### config.mk
export PLATFORM = asap7
export DESIGN_NAME = mem_port_arbiter_flat
export DESIGN_NICKNAME = d
export VERILOG_FILES = /design/src/rtl/mem_port_arbiter_if.sv /design/src/rtl/mem_port_arbiter.sv /design/src/flat_wrapper.sv
export SDC_FILE = /design/constraint.sdc
export NUM_CORES = 1
export LEC_CHECK = 0
export ABC_AREA = 1
export BUFFER_PORTS_ARGS = -buffer_cell BUFx3_ASAP7_75t_R
export CAP_MARGIN = 20
export CORE_AREA = 1 1 16.5 16.7
export CORNER = TC
export DETAILED_ROUTE_END_ITERATION = 7
export DIE_AREA = 0 0 17.5 17.7
export GPL_TIMING_DRIVEN = 0
export PLACE_DENSITY = 0.9
export SLEW_MARGIN = 25
export SYNTH_ARGS = -nofsm -noshare
export SYNTH_HDL_FRONTEND = slang
export SYNTH_SLANG_ARGS = --single-unit
export TNS_END_PERCENT = 100
### constraint.sdc
# times in ps, capacitances in fF
create_clock -name clk -period 310 [get_ports clk]
set_input_delay 15.5 -clock clk [delete_from_list [all_inputs] [get_ports clk]]
set_output_delay 15.5 -clock clk [all_outputs]
set_load 1 [all_outputs]
### src/rtl/mem_port_arbiter_if.sv
// Bundle of the fetch, load/store and byte-wide RAM signals seen by mem_port_arbiter.
interface mem_port_arbiter_if;
    // Instruction fetch port
    logic        if_req;
    logic [31:0] if_addr;
    logic        if_clear;
    logic        if_done;
    logic [31:0] if_rdata;
    // Load/store port
    logic        mem_req;
    logic        mem_rw;
    logic [31:0] mem_addr;
    logic [1:0]  mem_len;
    logic [31:0] mem_wdata;
    logic        mem_done;
    logic [31:0] mem_rdata;
    // Byte-wide RAM port
    logic [31:0] ram_a;
    logic [7:0]  ram_dout;
    logic        ram_wr;
    logic [7:0]  ram_din;

    // Arbiter side
    modport slave (
        input  if_req, if_addr, if_clear, mem_req, mem_rw, mem_addr, mem_len, mem_wdata,
               ram_din,
        output if_done, if_rdata, mem_done, mem_rdata, ram_a, ram_dout, ram_wr
    );

    // Requester / RAM side
    modport master (
        output if_req, if_addr, if_clear, mem_req, mem_rw, mem_addr, mem_len, mem_wdata,
               ram_din,
        input  if_done, if_rdata, mem_done, mem_rdata, ram_a, ram_dout, ram_wr
    );
endinterface

### src/rtl/mem_port_arbiter.sv
// Arbitrates a fetch port and a load/store port onto a single byte-wide RAM.
// Transfers run one byte per cycle, little-endian; a one-cycle GAP follows every
// completed or aborted transaction.
module mem_port_arbiter (
    input  logic                clk,
    input  logic                rst,
    mem_port_arbiter_if.slave   bus
);

    typedef enum logic [2:0] {StIdle, StIfRd, StMemRd, StMemWr, StGap} state_e;

    state_e      state_q, state_d;
    logic [1:0]  cnt_q, cnt_d;          // index of the byte whose address is on ram_a
    logic [1:0]  nlast_q, nlast_d;      // index of the final byte (N-1)
    logic        last_mem_q, last_mem_d; // 1: previous grant went to the load/store port
    logic [31:0] wdata_q, wdata_d;
    logic [23:0] rbuf_q, rbuf_d;        // bytes 0..2 of a read; the final byte bypasses it
    logic        if_done_q, if_done_d;
    logic        mem_done_q, mem_done_d;
    logic [31:0] ram_a_q, ram_a_d;
    logic [7:0]  ram_dout_q, ram_dout_d;
    logic        ram_wr_q, ram_wr_d;

    logic        if_pend, grant_mem, grant_if, done_now;
    logic [1:0]  cnt_inc;
    logic [31:0] rd_word;

    // A cleared fetch is not eligible; MEM wins unless both wait and MEM went last
    assign if_pend   = bus.if_req & ~bus.if_clear;
    assign grant_mem = bus.mem_req & (~if_pend | ~last_mem_q);
    assign grant_if  = if_pend & ~grant_mem;
    assign done_now  = if_done_q | mem_done_q;
    assign cnt_inc   = cnt_q + 2'd1;

    // The final byte is still on ram_din during the done cycle, so merge it here
    assign rd_word = {8'h00, rbuf_q} | ({24'h000000, bus.ram_din} << {nlast_q, 3'b000});

    assign bus.if_done   = if_done_q;
    assign bus.mem_done  = mem_done_q;
    assign bus.if_rdata  = if_done_q  ? rd_word : 32'h0;
    assign bus.mem_rdata = mem_done_q ? rd_word : 32'h0;
    assign bus.ram_a     = ram_a_q;
    assign bus.ram_dout  = ram_dout_q;
    assign bus.ram_wr    = ram_wr_q;

    // Next-state, arbitration and byte sequencing
    always_comb begin
        state_d    = state_q;
        cnt_d      = cnt_q;
        nlast_d    = nlast_q;
        last_mem_d = last_mem_q;
        wdata_d    = wdata_q;
        rbuf_d     = rbuf_q;
        if_done_d  = 1'b0;
        mem_done_d = 1'b0;
        ram_a_d    = ram_a_q;
        ram_dout_d = ram_dout_q;
        ram_wr_d   = 1'b0;

        unique case (state_q)
            StIdle: begin
                if (grant_mem) begin
                    state_d    = bus.mem_rw ? StMemWr : StMemRd;
                    last_mem_d = 1'b1;
                    cnt_d      = 2'd0;
                    unique case (bus.mem_len)
                        2'b00:   nlast_d = 2'd0;
                        2'b01:   nlast_d = 2'd1;
                        default: nlast_d = 2'd3;
                    endcase
                    wdata_d    = bus.mem_wdata;
                    rbuf_d     = 24'h0;
                    ram_a_d    = bus.mem_addr;
                    ram_dout_d = bus.mem_wdata[7:0];
                    ram_wr_d   = bus.mem_rw;
                end else if (grant_if) begin
                    state_d    = StIfRd;
                    last_mem_d = 1'b0;
                    cnt_d      = 2'd0;
                    nlast_d    = 2'd3;
                    rbuf_d     = 24'h0;
                    ram_a_d    = bus.if_addr;
                end
            end
            StIfRd, StMemRd: begin
                if ((state_q == StIfRd && bus.if_clear) || done_now) begin
                    state_d = StGap;
                end else begin
                    // ram_din holds the byte addressed one cycle earlier
                    unique case (cnt_q)
                        2'd1:    rbuf_d[7:0]   = bus.ram_din;
                        2'd2:    rbuf_d[15:8]  = bus.ram_din;
                        2'd3:    rbuf_d[23:16] = bus.ram_din;
                        default: ;
                    endcase
                    if (cnt_q == nlast_q) begin
                        if_done_d  = (state_q == StIfRd);
                        mem_done_d = (state_q == StMemRd);
                    end else begin
                        cnt_d   = cnt_inc;
                        ram_a_d = ram_a_q + 32'd1;
                    end
                end
            end
            StMemWr: begin
                if (done_now) begin
                    state_d = StGap;
                end else if (cnt_q == nlast_q) begin
                    mem_done_d = 1'b1;
                end else begin
                    cnt_d      = cnt_inc;
                    ram_a_d    = ram_a_q + 32'd1;
                    ram_dout_d = wdata_q[{cnt_inc, 3'b000} +: 8];
                    ram_wr_d   = 1'b1;
                end
            end
            StGap: begin
                state_d = StIdle;
            end
            default: begin
                state_d = StIdle;
            end
        endcase
    end

    // State register with synchronous reset; reset also aborts any transfer
    always_ff @(posedge clk) begin
        if (rst) begin
            state_q    <= StIdle;
            cnt_q      <= 2'd0;
            nlast_q    <= 2'd0;
            last_mem_q <= 1'b0;
            wdata_q    <= 32'h0;
            rbuf_q     <= 24'h0;
            if_done_q  <= 1'b0;
            mem_done_q <= 1'b0;
            ram_a_q    <= 32'h0;
            ram_dout_q <= 8'h0;
            ram_wr_q   <= 1'b0;
        end else begin
            state_q    <= state_d;
            cnt_q      <= cnt_d;
            nlast_q    <= nlast_d;
            last_mem_q <= last_mem_d;
            wdata_q    <= wdata_d;
            rbuf_q     <= rbuf_d;
            if_done_q  <= if_done_d;
            mem_done_q <= mem_done_d;
            ram_a_q    <= ram_a_d;
            ram_dout_q <= ram_dout_d;
            ram_wr_q   <= ram_wr_d;
        end
    end

endmodule

### src/flat_wrapper.sv
// flat-port wrapper written by rule: the top's interface ports become plain ports
module mem_port_arbiter_flat 
  (clk, rst, bus_if_req, bus_if_addr, bus_if_clear, bus_mem_req, bus_mem_rw, bus_mem_addr, bus_mem_len, bus_mem_wdata, bus_ram_din, bus_if_done, bus_if_rdata, bus_mem_done, bus_mem_rdata, bus_ram_a, bus_ram_dout, bus_ram_wr);
  mem_port_arbiter_if bus_i ();
  input  logic clk;
  input  logic rst;
  input wire logic [$bits(bus_i.if_req)-1:0] bus_if_req;
  input wire logic [$bits(bus_i.if_addr)-1:0] bus_if_addr;
  input wire logic [$bits(bus_i.if_clear)-1:0] bus_if_clear;
  input wire logic [$bits(bus_i.mem_req)-1:0] bus_mem_req;
  input wire logic [$bits(bus_i.mem_rw)-1:0] bus_mem_rw;
  input wire logic [$bits(bus_i.mem_addr)-1:0] bus_mem_addr;
  input wire logic [$bits(bus_i.mem_len)-1:0] bus_mem_len;
  input wire logic [$bits(bus_i.mem_wdata)-1:0] bus_mem_wdata;
  input wire logic [$bits(bus_i.ram_din)-1:0] bus_ram_din;
  output wire logic [$bits(bus_i.if_done)-1:0] bus_if_done;
  output wire logic [$bits(bus_i.if_rdata)-1:0] bus_if_rdata;
  output wire logic [$bits(bus_i.mem_done)-1:0] bus_mem_done;
  output wire logic [$bits(bus_i.mem_rdata)-1:0] bus_mem_rdata;
  output wire logic [$bits(bus_i.ram_a)-1:0] bus_ram_a;
  output wire logic [$bits(bus_i.ram_dout)-1:0] bus_ram_dout;
  output wire logic [$bits(bus_i.ram_wr)-1:0] bus_ram_wr;
  assign bus_i.if_req = bus_if_req;
  assign bus_i.if_addr = bus_if_addr;
  assign bus_i.if_clear = bus_if_clear;
  assign bus_i.mem_req = bus_mem_req;
  assign bus_i.mem_rw = bus_mem_rw;
  assign bus_i.mem_addr = bus_mem_addr;
  assign bus_i.mem_len = bus_mem_len;
  assign bus_i.mem_wdata = bus_mem_wdata;
  assign bus_i.ram_din = bus_ram_din;
  assign bus_if_done = bus_i.if_done;
  assign bus_if_rdata = bus_i.if_rdata;
  assign bus_mem_done = bus_i.mem_done;
  assign bus_mem_rdata = bus_i.mem_rdata;
  assign bus_ram_a = bus_i.ram_a;
  assign bus_ram_dout = bus_i.ram_dout;
  assign bus_ram_wr = bus_i.ram_wr;
  mem_port_arbiter u_core (.clk(clk), .rst(rst), .bus(bus_i));
endmodule
Yosys cells after proc, flatten, opt, wreduce, memory -nomap -nowiden
Cells that the tools add are included.

Register bits after elaboration: 107. Logic and storage cells: 110. Output and inout bits: 107.

Muxes and demuxes: 45. Reduce and logical (&&, ||, !) cells: 18. Add/sub/neg operators: 2. Shifts and indexed selects: 2. Bitwise gates (word level): 12. Eq/ne operators: 18.

Operators with widths (number): 32-bit 2-to-1 mux (7); 32-bit one-hot mux with 3 select lines (1); 24-bit 2-to-1 mux (3); 8-bit 2-to-1 mux (6); 24-bit one-hot mux with 2 select lines (1); 32-bit by 1-bit adder with 32-bit output (second input constant) (1); 24-bit by 32-bit bitwise OR with 32-bit output (1); 32-bit by 6-bit variable part select with 8-bit output (1); 8-bit by 5-bit left shift with 32-bit output (1); 4-bit AND reduction (5); 8-bit one-hot mux with 2 select lines (1); 2-bit 2-to-1 mux (7); 3-bit 2-to-1 mux (4); 2-bit != test (second input constant) (6); 1-bit 2-to-1 mux (10); 3-bit one-hot mux with 3 select lines (1); 3-bit by 2-bit == test with 1-bit output (second input constant) (2); 2-bit by 1-bit != test with 1-bit output (second input constant) (3); 1-bit NOT (6); 2-bit one-hot mux with 3 select lines (1); 2-bit nonzero test (3); 2-bit by 1-bit == test with 1-bit output (second input constant) (2); 2-bit == test (second input constant) (2); 1-bit one-hot mux with 2 select lines (2); 16 further kinds (20).

Depth between registers and ports, before layout
Gate-level depths: netlist of run 1.

Depth after elaboration: 10. Mapped depth: 10. Depth with buffers taken out: 9.

Worst setup path before layout of run 1
OpenSTA, ideal clock, no wires.

Path type: register to register. Start: register u_core.state_q[1]. End: register u_core.ram_dout_q[0] (netlist: u_core.bus.ram_dout[0]). Setup time: 20.0 ps. Period minus slack after synthesis: 299.5 ps. Path buffers: 2. Stages on the path, launching flop included: 10. Path slack: 10.5 ps. Arrival time: 279.4 ps. Cell sequence: DFFHQNx1 > INVx2 > AND3x1 > BUFx6f > AND3x1 > BUFx2 > NOR2x2 > INVx4 > NOR2x2 > NOR2x2.

Cells in the longest elaborated chain, start to end: 3. Elaborated cells between the ends (all ways): 8. Classes of those cells: eq/ne: 4; mux: 1; reduce/logical: 3.

RTL lines: start: declaration (RTL line mem_port_arbiter.sv:12) `state_e state_q, state_d;`; start signal: assignment (RTL line mem_port_arbiter.sv:129) `state_q <= StIdle;`; start signal: assignment (RTL line mem_port_arbiter.sv:141) `state_q <= state_d;`; 3-bit by 2-bit == test with 1-bit output or 3-bit zero test (tied branches) (RTL line mem_port_arbiter.sv:60) `unique case (state_q)`; 2-bit != test (no source line) (tied with other cells); 4-bit AND reduction (no source line); end signal: assignment (RTL line mem_port_arbiter.sv:150) `ram_dout_q <= ram_dout_d;`; end: declaration (RTL line mem_port_arbiter.sv:21) `logic [7:0] ram_dout_q, ram_dout_d;`.

Parallel ways exist; a longest one is shown, timed or not. A chain may end at the register's enable or synchronous reset.

Worst setup path in the final report of run 1
Start: register u_core.ram_a_q[0] (netlist: u_core.bus.ram_a[0]). End: register u_core.ram_a_q[29] (netlist: u_core.bus.ram_a[29]).

Cells in the longest elaborated chain, start to end: 4. Elaborated cells between the ends (all ways): 5. Classes of those cells: add/sub: 1; mux: 4.

RTL lines: start: declaration (RTL line mem_port_arbiter.sv:20) `logic [31:0] ram_a_q, ram_a_d;`; start signal: assignment (RTL line mem_port_arbiter.sv:149) `ram_a_q <= ram_a_d;`; 32-bit by 1-bit adder with 32-bit output * (RTL line mem_port_arbiter.sv:101, mem_port_arbiter.sv:112); 32-bit 2-to-1 mux * (RTL line mem_port_arbiter.sv:96, mem_port_arbiter.sv:108); 32-bit 2-to-1 mux (on tied branches) (RTL line mem_port_arbiter.sv:106, mem_port_arbiter.sv:86); 32-bit one-hot mux with 3 select lines * (RTL line mem_port_arbiter.sv:60).

Every way passes the cells marked *; elsewhere a longest branch is shown, timed or not. The select of a mux whose other input is x is not followed.

==> results of run 1 <==
==> cell usage after synthesis (all sizes together) <==
cell type | number | area share (%)
AOI211 | 4 | 0.58
AOI21 | 114 | 11
OR2 | 12 | 0.88
AOI22 | 2 | 0.24
AND2 | 41 | 3.0
INV | 132 | 4.9
AND4 | 16 | 1.4
AO31 | 5 | 0.97
XNOR2 | 2 | 0.29
OR3 | 30 | 2.2
NOR2 | 188 | 15
BUF | 64 | 4.5
NAND2 | 124 | 9.4
OA211 | 17 | 1.7
AO22 | 4 | 0.44
OA21 | 31 | 2.6
OAI21 | 71 | 6.9
AND3 | 6 | 0.44
AO21 | 54 | 3.9
XOR2 | 6 | 0.80
NAND3 | 17 | 2.3
NOR3 | 3 | 0.40
OAI22 | 3 | 0.36
DFFHQN | 107 | 26
==> through the flow <==
stage / total power [mW] / setup slack, ps / setup TNS, ps / hold slack (ps) / cell area, um2
5_1_grt: 3.25 / -3.59 / -24.5 / -1.07 / 160
2_1_floorplan: 2.33 / 10.5 / 0 / 19.8 / 120
3_5_place_dp: 2.66 / -16.2 / -485 / 41.6 / 142
3_3_place_gp: 2.63 / -12.2 / -304 / 40.6 / 142
4_1_cts: 2.99 / -0.0160 / -0.0160 / 0.220 / 157
6_report: 3.15 / 3.87 / 0 / -0.574 / 160
==> power by group through the flow <==
stage	combinational, mW	clock [mW]	sequential [mW]
6_report	2.04	0.254	0.850
3_5_place_dp	1.80	0	0.866
2_1_floorplan	1.48	0	0.847
3_3_place_gp	1.77	0	0.862
5_1_grt	2.12	0.263	0.860
4_1_cts	1.89	0.251	0.845
==> kinds of logic (layout without fill, tap and decap cells) <==
kind of cell	count (synthesis)	count (layout)	synth area share, %
XOR/XNOR	8	8	1.09
AND/OR/NAND/NOR	437	438	34.7
buffers and inverters	196	612	9.38
AO/OA/AOI/OAI	305	305	28.8
flip-flops	107	107	26.0
==> state kept, by name (all words and copies together) (netlist names) <==
name,cells
u_core.last_mem_q,1
u_core.rbuf_q,24
u_core.cnt_q,2
u_core.state_q,3
u_core.bus.mem_done,1
u_core.bus.ram_wr,1
u_core.nlast_q,2
u_core.wdata_q,32
u_core.bus.ram_a,32
u_core.bus.if_done,1
u_core.bus.ram_dout,8
==> worst max-delay path, cell delays in order (launching register included) <==
cell and delay [ps]:
DFFHQNx1 76, NOR2x2 31, NAND2x2 33, NOR2x1 34, NAND2x1 35, INVx1 32
AOI21x1 19, NOR2x1 14, NOR2x1 17, NOR2x2 11
==> cell usage in the layout (no fill, tap or decap), types with 9 or more instances in the layout <==
cell type / n
AND2x2: 40
NOR2x2: 25
OR3x1: 30
OA211x2: 17
NOR2x1: 163
AO21x1: 54
BUFx6f: 10
NAND2x1: 112
OAI21x1: 71
BUFx4: 9
DFFHQNx1: 105
INVx1: 122
OA21x2: 31
AOI21x1: 114
BUFx2: 183
OR2x2: 12
NAND3x1: 17
BUFx3: 261
AND4x1: 16
NAND2x2: 13
BUFx4f: 10
==> worst paths after layout <==
check                                         from                           endpoint  cells past startpoint
setup / recovery  u_core.bus.ram_a[0]$_SDFFE_PP0P_  u_core.bus.ram_a[29]$_SDFFE_PP0P_                      9
hold / removal                     bus_if_addr[19]  u_core.bus.ram_a[19]$_SDFFE_PP0P_                      7
setup reg to reg  u_core.bus.ram_a[0]$_SDFFE_PP0P_  u_core.bus.ram_a[29]$_SDFFE_PP0P_                      9
hold reg to reg      u_core.rbuf_q[9]$_SDFFE_PP0P_      u_core.rbuf_q[9]$_SDFFE_PP0P_                      1
==> cell type report <==
| type | count | area (um2) |
|---|---|---|
| Clock buffer | 9 | 0.919 |
| Buffer | 61 | 5.69 |
| Sequential cell | 107 | 31.2 |
| Tap cell | 114 | 3.32 |
| Inverter | 132 | 6.02 |
| Fill cell | 1105 | 77.4 |
| Clock inverter | 7 | 1.82 |
| Timing Repair Buffer | 403 | 33.1 |
| Multi-Input combinational cell | 751 | 78.2 |
==> metal layers <==
| layer | track usage (%) | vias to the layer above | wire length (um) |
|---|---|---|---|
| M4 | 3.20 | 176 | 448 |
| M7 | 0 | - | 0 |
| M2 | 28.5 | 5765 | 1150 |
| M3 | 27.6 | 878 | 1760 |
| M5 | 4.06 | 2 | 164 |
| M1 | - | 4217 | - |
| M6 | 0 | 0 | 1 |
==> repair_timing <==
action	4_1_cts	5_1_grt
setup buffers	5	23
hold endpoints to repair	93	6
endpoints found under the setup margin	110	98
resized for setup	24	30
hold buffers	147	6
pin swaps	2	8
gates cloned	0	6
==> impl_metrics.yaml, run 1 <==
status:
  failed_checks: "negative hold slack"
  outcome: "complete, but fails checks"
timing:
  relSlewSlack_pct: 65.0
  whs_ps: -0.574
  slew_viol_final: 0
  fin_worst_skew_ps: 6.49
  worst_pin_slew_ps: 112
  fmax_mhz: 3270
  setup_viol: 0
  timing.final.hold_violations: 2
  period_minus_slack_ps: 306
  timing.final.crit_share_pct: 98.8
synthesis:
  netlist_area_um2: 120
  synth_seq_cells: 107
  ys_warn_count: 1
  yosysSeqAreaShare_pct: 26.0
  syn-instance-count: 1053
  synth.avg_cell_area_um2: 0.114
  synth.distinct_cells: 31
  synth_nets: 1165
grt:
  grtUsageTotal_pct: 13.1
  overflow: 0
  grt_max_degree: 23
  grt_pass1_wl_um: 5240
  grt_pass1_vias: 10300
floorplan:
  dieWidth_um: 17.5
  fp.dieH_um: 17.7
  core_um2: 238
  pin_count: 219
  dieArea_um2: 310
  start_util_pct: 50.4
  row_count: 57
routing:
  ant_nets: 0
  dr.pass1.iters: 4
  drt_iter0_drc: 242
  drc: 0
  vias_per_cell: 6.97
  avgRoutedWirePerCell_um: 2.22
  vias: 11000
  wirelength_um: 3520
pwr:
  power.density_nw_per_um2: 19600
  p_clk_share_pct: 8.1
  pwr-share-comb_pct: 64.9
  swShare_pct: 47.6
  seqPwrFrac_pct: 27.0
  intPower_mw: 1.65
  p_leak_nw: 140
  power.switching_mw: 1.50
  peakVddDrop_v: 0.00735
finish:
  final_core_util_pct: 67.4
  instances_no_fill: 1584
  area_growth_pct: 33.7
  fin_nets: 1577
  drive_above_1_share_pct: 43.7
  n_antenna_cell: 0
clock_network:
  cts_buffers: 9
  cts_tree: "built"
  htreeDepth: 3
  clkTransAtPathRegs_ps: 38
  insertion_delay_ps: 72
  clockRootBuffer: "BUFx4"
  clock_sinks: 107
  clock_path_buffers: 2
setup_path:
  rrSetupSlack_ps: 4
  required_ps: 380
  critPathLaunchType: "flip-flop"
  path_class: "flip-flop to flip-flop"
  cp.arrival_ps: 376
  end_kind: "flip-flop"
  worstPathMaxFanout: 6
job:
  cap_violations: 0
place:
  hpwl_um: 2490
  dp.cells: 1384
  io_buffers: 217
  gp_congestion: 0.590
worst_hold_path:
  hp-class: "input port to flip-flop"
Power figures use the tool's default switching activity.
==> inputs of run 2 (changes only) <==
--- a/config.mk
+++ b/config.mk
@@ -13,7 +13,7 @@
 export DETAILED_ROUTE_END_ITERATION = 7
 export DIE_AREA = 0 0 17.5 17.7
 export GPL_TIMING_DRIVEN = 0
-export PLACE_DENSITY = 0.9
+export PLACE_DENSITY = 0.86
 export SLEW_MARGIN = 25
 export SYNTH_ARGS = -nofsm -noshare
 export SYNTH_HDL_FRONTEND = slang
==> run 2 against run 1 <==
  * The run now ends clean
  * Register-to-register slack better by 4 ps
  * Setup slack better by 4.0 ps
  * Worst hold slack improved by 1.0 ps
  * Clock power barely moved
==> impl_metrics.yaml, run 2 (same netlist as run 1, synthesis figures left out) <==
routing:
  dr.pass1.iters: 4
  vias: 10900
  m2_length_um: 1170
  drc: 0
  wirelength_um: 3370
  wl_m4_um: 406
  vias_per_cell: 6.84
  ant_nets: 0
  wl_m3_um: 1680
  drt_iter0_drc: 161
  avgRoutedWirePerCell_um: 2.12
setup_path:
  cp.arrival_ps: 361
  cp_common_cell: "NOR2x1"
  crit_path_top_delay_cell: "DFFHQNx1"
  worst-path-buf-inv: 1
  required_ps: 369
  max_stage_delay_ps: 70
  path_class: "flip-flop to flip-flop"
  critPathLaunchType: "flip-flop"
  worstPathMaxFanout: 5
  cp_cell_sequence: "NOR2x1, NAND2x2, NOR2x1, NAND2x1, INVx1, OAI21x1, NOR2x1, NOR2x2"
  end_kind: "flip-flop"
  critPathTopFamily: "simple AND/OR/NAND/NOR gates"
finish:
  n_antenna_cell: 0
  ff_latch_area_um2: 31.2
  layout_common_cells: "256 x BUFx3, 191 x BUFx2, 164 x NOR2x1"
  instances_no_fill: 1588
  final_common_cell: "BUFx3"
  design_area_um2: 160
  fin_nets: 1581
  area_growth_pct: 33.8
  multi_input_area_um2: 78.0
  final_core_util_pct: 67.5
  fillCellCount: 1155
  drive_above_1_share_pct: 43.6
timing:
  whs_ps: 0.426
  relSlewSlack_pct: 67.5
  setup_ws_ps: 7.85
  tns_ps: 0
  fin_worst_skew_ps: 9.20
  fmax_mhz: 3310
  period_minus_slack_ps: 302
  timing.final.hold_violations: 0
  setup_viol: 0
  timing.final.crit_share_pct: 97.5
  slew_viol_final: 0
  worst_pin_slew_ps: 104
floorplan:
  dieArea_um2: 310
  fp.dieH_um: 17.7
  pin_count: 219
  dieWidth_um: 17.5
  core_um2: 238
  row_count: 57
  start_util_pct: 50.4
grt:
  grt_pass1_vias: 10100
  overflow: 0
  grt_util_m2_pct: 28.8
  grt_max_degree: 23
  grt_pass1_wl_um: 5070
  grt_busiest_layer: "M2"
  grtUsageTotal_pct: 12.6
  grt_use_m4_pct: 3.26
  grtUsagem3_pct: 26.0
clock_network:
  clock_path_buffers: 2
  clock_sinks: 107
  clkTransAtPathRegs_ps: 37
  insertion_delay_ps: 74
  cts_tree: "built"
  clockRootBuffer: "BUFx4"
  cts_buffers: 9
  htreeDepth: 3
place:
  placed_area_um2: 142
  hpwl_um: 2420
  dp.cells: 1384
  io_buffers: 217
  pre_cts_slack_ps: -16.1
  gp_congestion: 0.616
worst_hold_path:
  hp-class: "input port to flip-flop"
pwr:
  finalPower_mw: 3.12
  power.density_nw_per_um2: 19400
  p_leak_nw: 140
  peakVddDrop_v: 0.00921
status:
  outcome: "finished, final reports clean"
job:
  cap_violations: 0
run 2: cell count changes in the layout (fill, tap and decap cells not counted), moves of 2 or more:
cell | before | now
NAND2x1 | 112 | 114
BUFx3 | 261 | 256
INVx3 | 6 | 4
INVx5 | 0 | 2
NAND2x2 | 13 | 11
BUFx2 | 183 | 191
run 2: repair_timing:
action | 4_1_cts | 5_1_grt
hold buffers | 153 | 6
pin swaps | 1 | 8
endpoints found under the setup margin | 109 | 113
resized for setup | 17 | 28
gates cloned | 0 | 4
hold endpoints to repair | 95 | 6
setup buffers | 5 | 23
run 2: cell type report:
class                   instances  share of cell area, %
clock inverters                 7                   1.13
inverters                     132                   3.75
multi-input cells             751                   48.6
repair buffers                407                   20.9
clock buffers                   9                  0.573
flip-flops and latches        107                   19.5
well taps                     114                   2.07
plain buffers                  61                   3.52
run 2: report_power, final:
group | internal (mW) | switching (mW) | total, mW | leakage [nW]
Combinational | 0.868 | 1.15 | 2.02 | 113
Sequential | 0.698 | 0.147 | 0.846 | 24.3
Clock | 0.0756 | 0.178 | 0.254 | 2.45
run 2: final timing paths:
kind                                          from                           endpoint  slack [ps]  cells past startpoint
setup / recovery  u_core.bus.ram_a[0]$_SDFFE_PP0P_  u_core.bus.ram_a[12]$_SDFFE_PP0P_           8                      8
hold / removal                    bus_mem_addr[26]  u_core.bus.ram_a[26]$_SDFFE_PP0P_         0.4                      6
setup reg to reg  u_core.bus.ram_a[0]$_SDFFE_PP0P_  u_core.bus.ram_a[12]$_SDFFE_PP0P_           8                      8
hold reg to reg     u_core.rbuf_q[10]$_SDFFE_PP0P_     u_core.rbuf_q[10]$_SDFFE_PP0P_          51                      1
run 2: routing by layer:
layer  part of all wire [%]  vias up
M7                        0        -
M1                        -     4223
M5                      3.4        2
M4                       12      135
M6                        0        0
M3                       50      794
M2                       35     5705
run 2: worst reg2reg max path, stage by stage, from the launching register on:
cell	delay [ps]
DFFHQNx1	70
NOR2x1	38
NAND2x2	36
NOR2x1	31
NAND2x1	33
INVx1	32
OAI21x1	23
NOR2x1	18
NOR2x2	11
==> inputs of run 3 (changes only) <==
==> constraint.sdc (replaced) <==
# times in ps, capacitances in fF
create_clock -name clk -period 260 [get_ports clk]
set_input_delay 13 -clock clk [delete_from_list [all_inputs] [get_ports clk]]
set_output_delay 13 -clock clk [all_outputs]
set_load 1 [all_outputs]
==> run 3 against run 2 <==
  * The flow now finishes with violations (negative hold slack, negative setup slack)
  * Global-route usage increased by 0.94 points
  * Worst hold slack worse by 0.44 ps
  * Wire length is 5.4% higher
  * Count of clock-buffer cells in the layout increased by 2
  * Non-clock buffer count grew 36
  * Design area up 5.6%
  * Utilization up 3.8 points
  * Total power increased by 32%
  * Flip-flop and latch count stayed put
  * Register-to-register slack got worse by 39 ps
==> impl_metrics.yaml, run 3 (same netlist as run 1, synthesis figures left out) <==
timing:
  timing.final.hold_violations: 1
  slew_viol_final: 0
  worst_pin_slew_ps: 78.7
  fin_worst_skew_ps: 6.45
  rsz0062_at_grt: "true"
  whs_ps: -0.0167
  setup_viol: 165
  period_minus_slack_ps: 291
  fmax_mhz: 3440
  timing.final.crit_share_pct: 112
  relSlewSlack_pct: 75.4
  setup_ws_ps: -30.7
finish:
  instances_no_fill: 1624
  n_antenna_cell: 0
  fin_nets: 1617
  final_common_cell: "BUFx3"
  final_core_util_pct: 71.3
  layout_common_cells: "273 x BUFx3, 166 x BUFx2, 155 x NOR2x1"
  area_growth_pct: 41.3
  fillCellCount: 1057
  design_area_um2: 169
  drive_above_1_share_pct: 46.4
pwr:
  pwr-share-comb_pct: 68.0
  seqPwrFrac_pct: 24.7
  power.switching_mw: 1.86
  peakVddDrop_v: 0.00900
  power.density_nw_per_um2: 24200
  swShare_pct: 45.3
  p_clk_share_pct: 7.3
  p_leak_nw: 157
  intPower_mw: 2.24
setup_path:
  cp.arrival_ps: 348
  worstPathMaxFanout: 7
  end_kind: "flip-flop"
  path_class: "flip-flop to flip-flop"
  required_ps: 317
  critPathLaunchType: "flip-flop"
clock_network:
  cts_tree: "built"
  clkTransAtPathRegs_ps: 35
  clock_sinks: 107
  htreeDepth: 3
  clockRootBuffer: "BUFx4"
  cts_buffers: 9
  insertion_delay_ps: 70
  clock_path_buffers: 2
place:
  io_buffers: 217
  hpwl_um: 2480
  dp.cells: 1384
  placed_area_um2: 144
  gp_congestion: 0.591
grt:
  grt_use_m4_pct: 3.25
  grt_busiest_layer: "M3"
  overflow: 0
  grtUsageTotal_pct: 13.6
  grtUsagem3_pct: 29.5
  grt_pass1_vias: 10600
  grt_util_m2_pct: 29.2
  grt_max_degree: 20
  grt_pass1_wl_um: 5420
worst_hold_path:
  hp-class: "input port to flip-flop"
routing:
  dr.pass1.iters: 4
  avgRoutedWirePerCell_um: 2.19
  wirelength_um: 3560
  drt_iter0_drc: 145
  ant_nets: 0
  vias_per_cell: 6.88
  vias: 11200
  drc: 0
status:
  failed_checks: "negative hold slack, negative setup slack"
  outcome: "complete, but fails checks"
floorplan:
  pin_count: 219
  dieArea_um2: 310
  fp.dieH_um: 17.7
  dieWidth_um: 17.5
  row_count: 57
  start_util_pct: 50.4
  core_um2: 238
job:
  cap_violations: 0
==> run 3: power by group through the flow <==
stage	clock [mW]	combinational [mW]	sequential, mW
floorplan	0	1.86	1.01
global placement	0	2.21	1.03
detailed placement	0	2.23	1.03
CTS	0.297	2.66	1.01
global route	0.311	2.89	1.02
finish	0.300	2.79	1.01
==> run 3: cell type report <==
cell class / count / area (um2) / share of cell area [%]
plain buffers: 64 / 8.02 / 4.73
clock buffers: 11 / 1.33 / 0.783
clock inverters: 5 / 1.18 / 0.697
inverters: 132 / 6.27 / 3.70
multi-input cells: 751 / 79.3 / 46.8
flip-flops and latches: 107 / 31.2 / 18.4
well taps: 114 / 3.32 / 1.96
repair buffers: 440 / 38.7 / 22.8
==> run 3: layer usage <==
metal | wire (um) | share of wire [%]
M7 | 0 | 0
M2 | 1160 | 33
M6 | 0 | 0
M3 | 1810 | 51
M5 | 152 | 4.3
M4 | 427 | 12
==> run 3: per-stage QoR <==
stage	hold slack (ps)	TNS, ps	worst slack (ps)	total power [mW]
2_1_floorplan	17.3	-1229	-33.1	2.87
3_3_place_gp	37.3	-2596	-53.4	3.24
3_5_place_dp	37.3	-2848	-56.0	3.27
4_1_cts	0.0377	-1710	-24.6	3.96
5_1_grt	0.247	-3766	-37.1	4.22
6_report	-0.0167	-2654	-30.7	4.10
==> run 3: worst paths after layout <==
check	startpoint	to	slack [ps]	cells past startpoint
min	bus_mem_addr[28]	u_core.bus.ram_a[28]$_SDFFE_PP0P_	-0.02	7
max	u_core.state_q[0]$_SDFFE_PP0P_	u_core.bus.ram_a[5]$_SDFFE_PP0P_	-31	9
min reg2reg	u_core.rbuf_q[10]$_SDFFE_PP0P_	u_core.rbuf_q[10]$_SDFFE_PP0P_	53	1
max reg2reg	u_core.state_q[0]$_SDFFE_PP0P_	u_core.bus.ram_a[5]$_SDFFE_PP0P_	-31	9
==> run 3: worst max-delay path, stage by stage (launching register included) <==
cell	delay, ps
DFFHQNx2	78
AND2x4	31
NAND2x2	12
NOR2x1	18
AOI21x1	17
BUFx6f	26
NAND2x2	22
BUFx6f	28
AO21x1	27
NOR2x2	12
==> run 3: what timing repair did <==
item	in CTS	in global routing
endpoints found under the setup margin	161	166
setup buffers	51	15
resized for setup	116	11
hold buffers	142	2
gates cloned	13	1
endpoints found under the hold margin	93	2
pin swaps	42	19
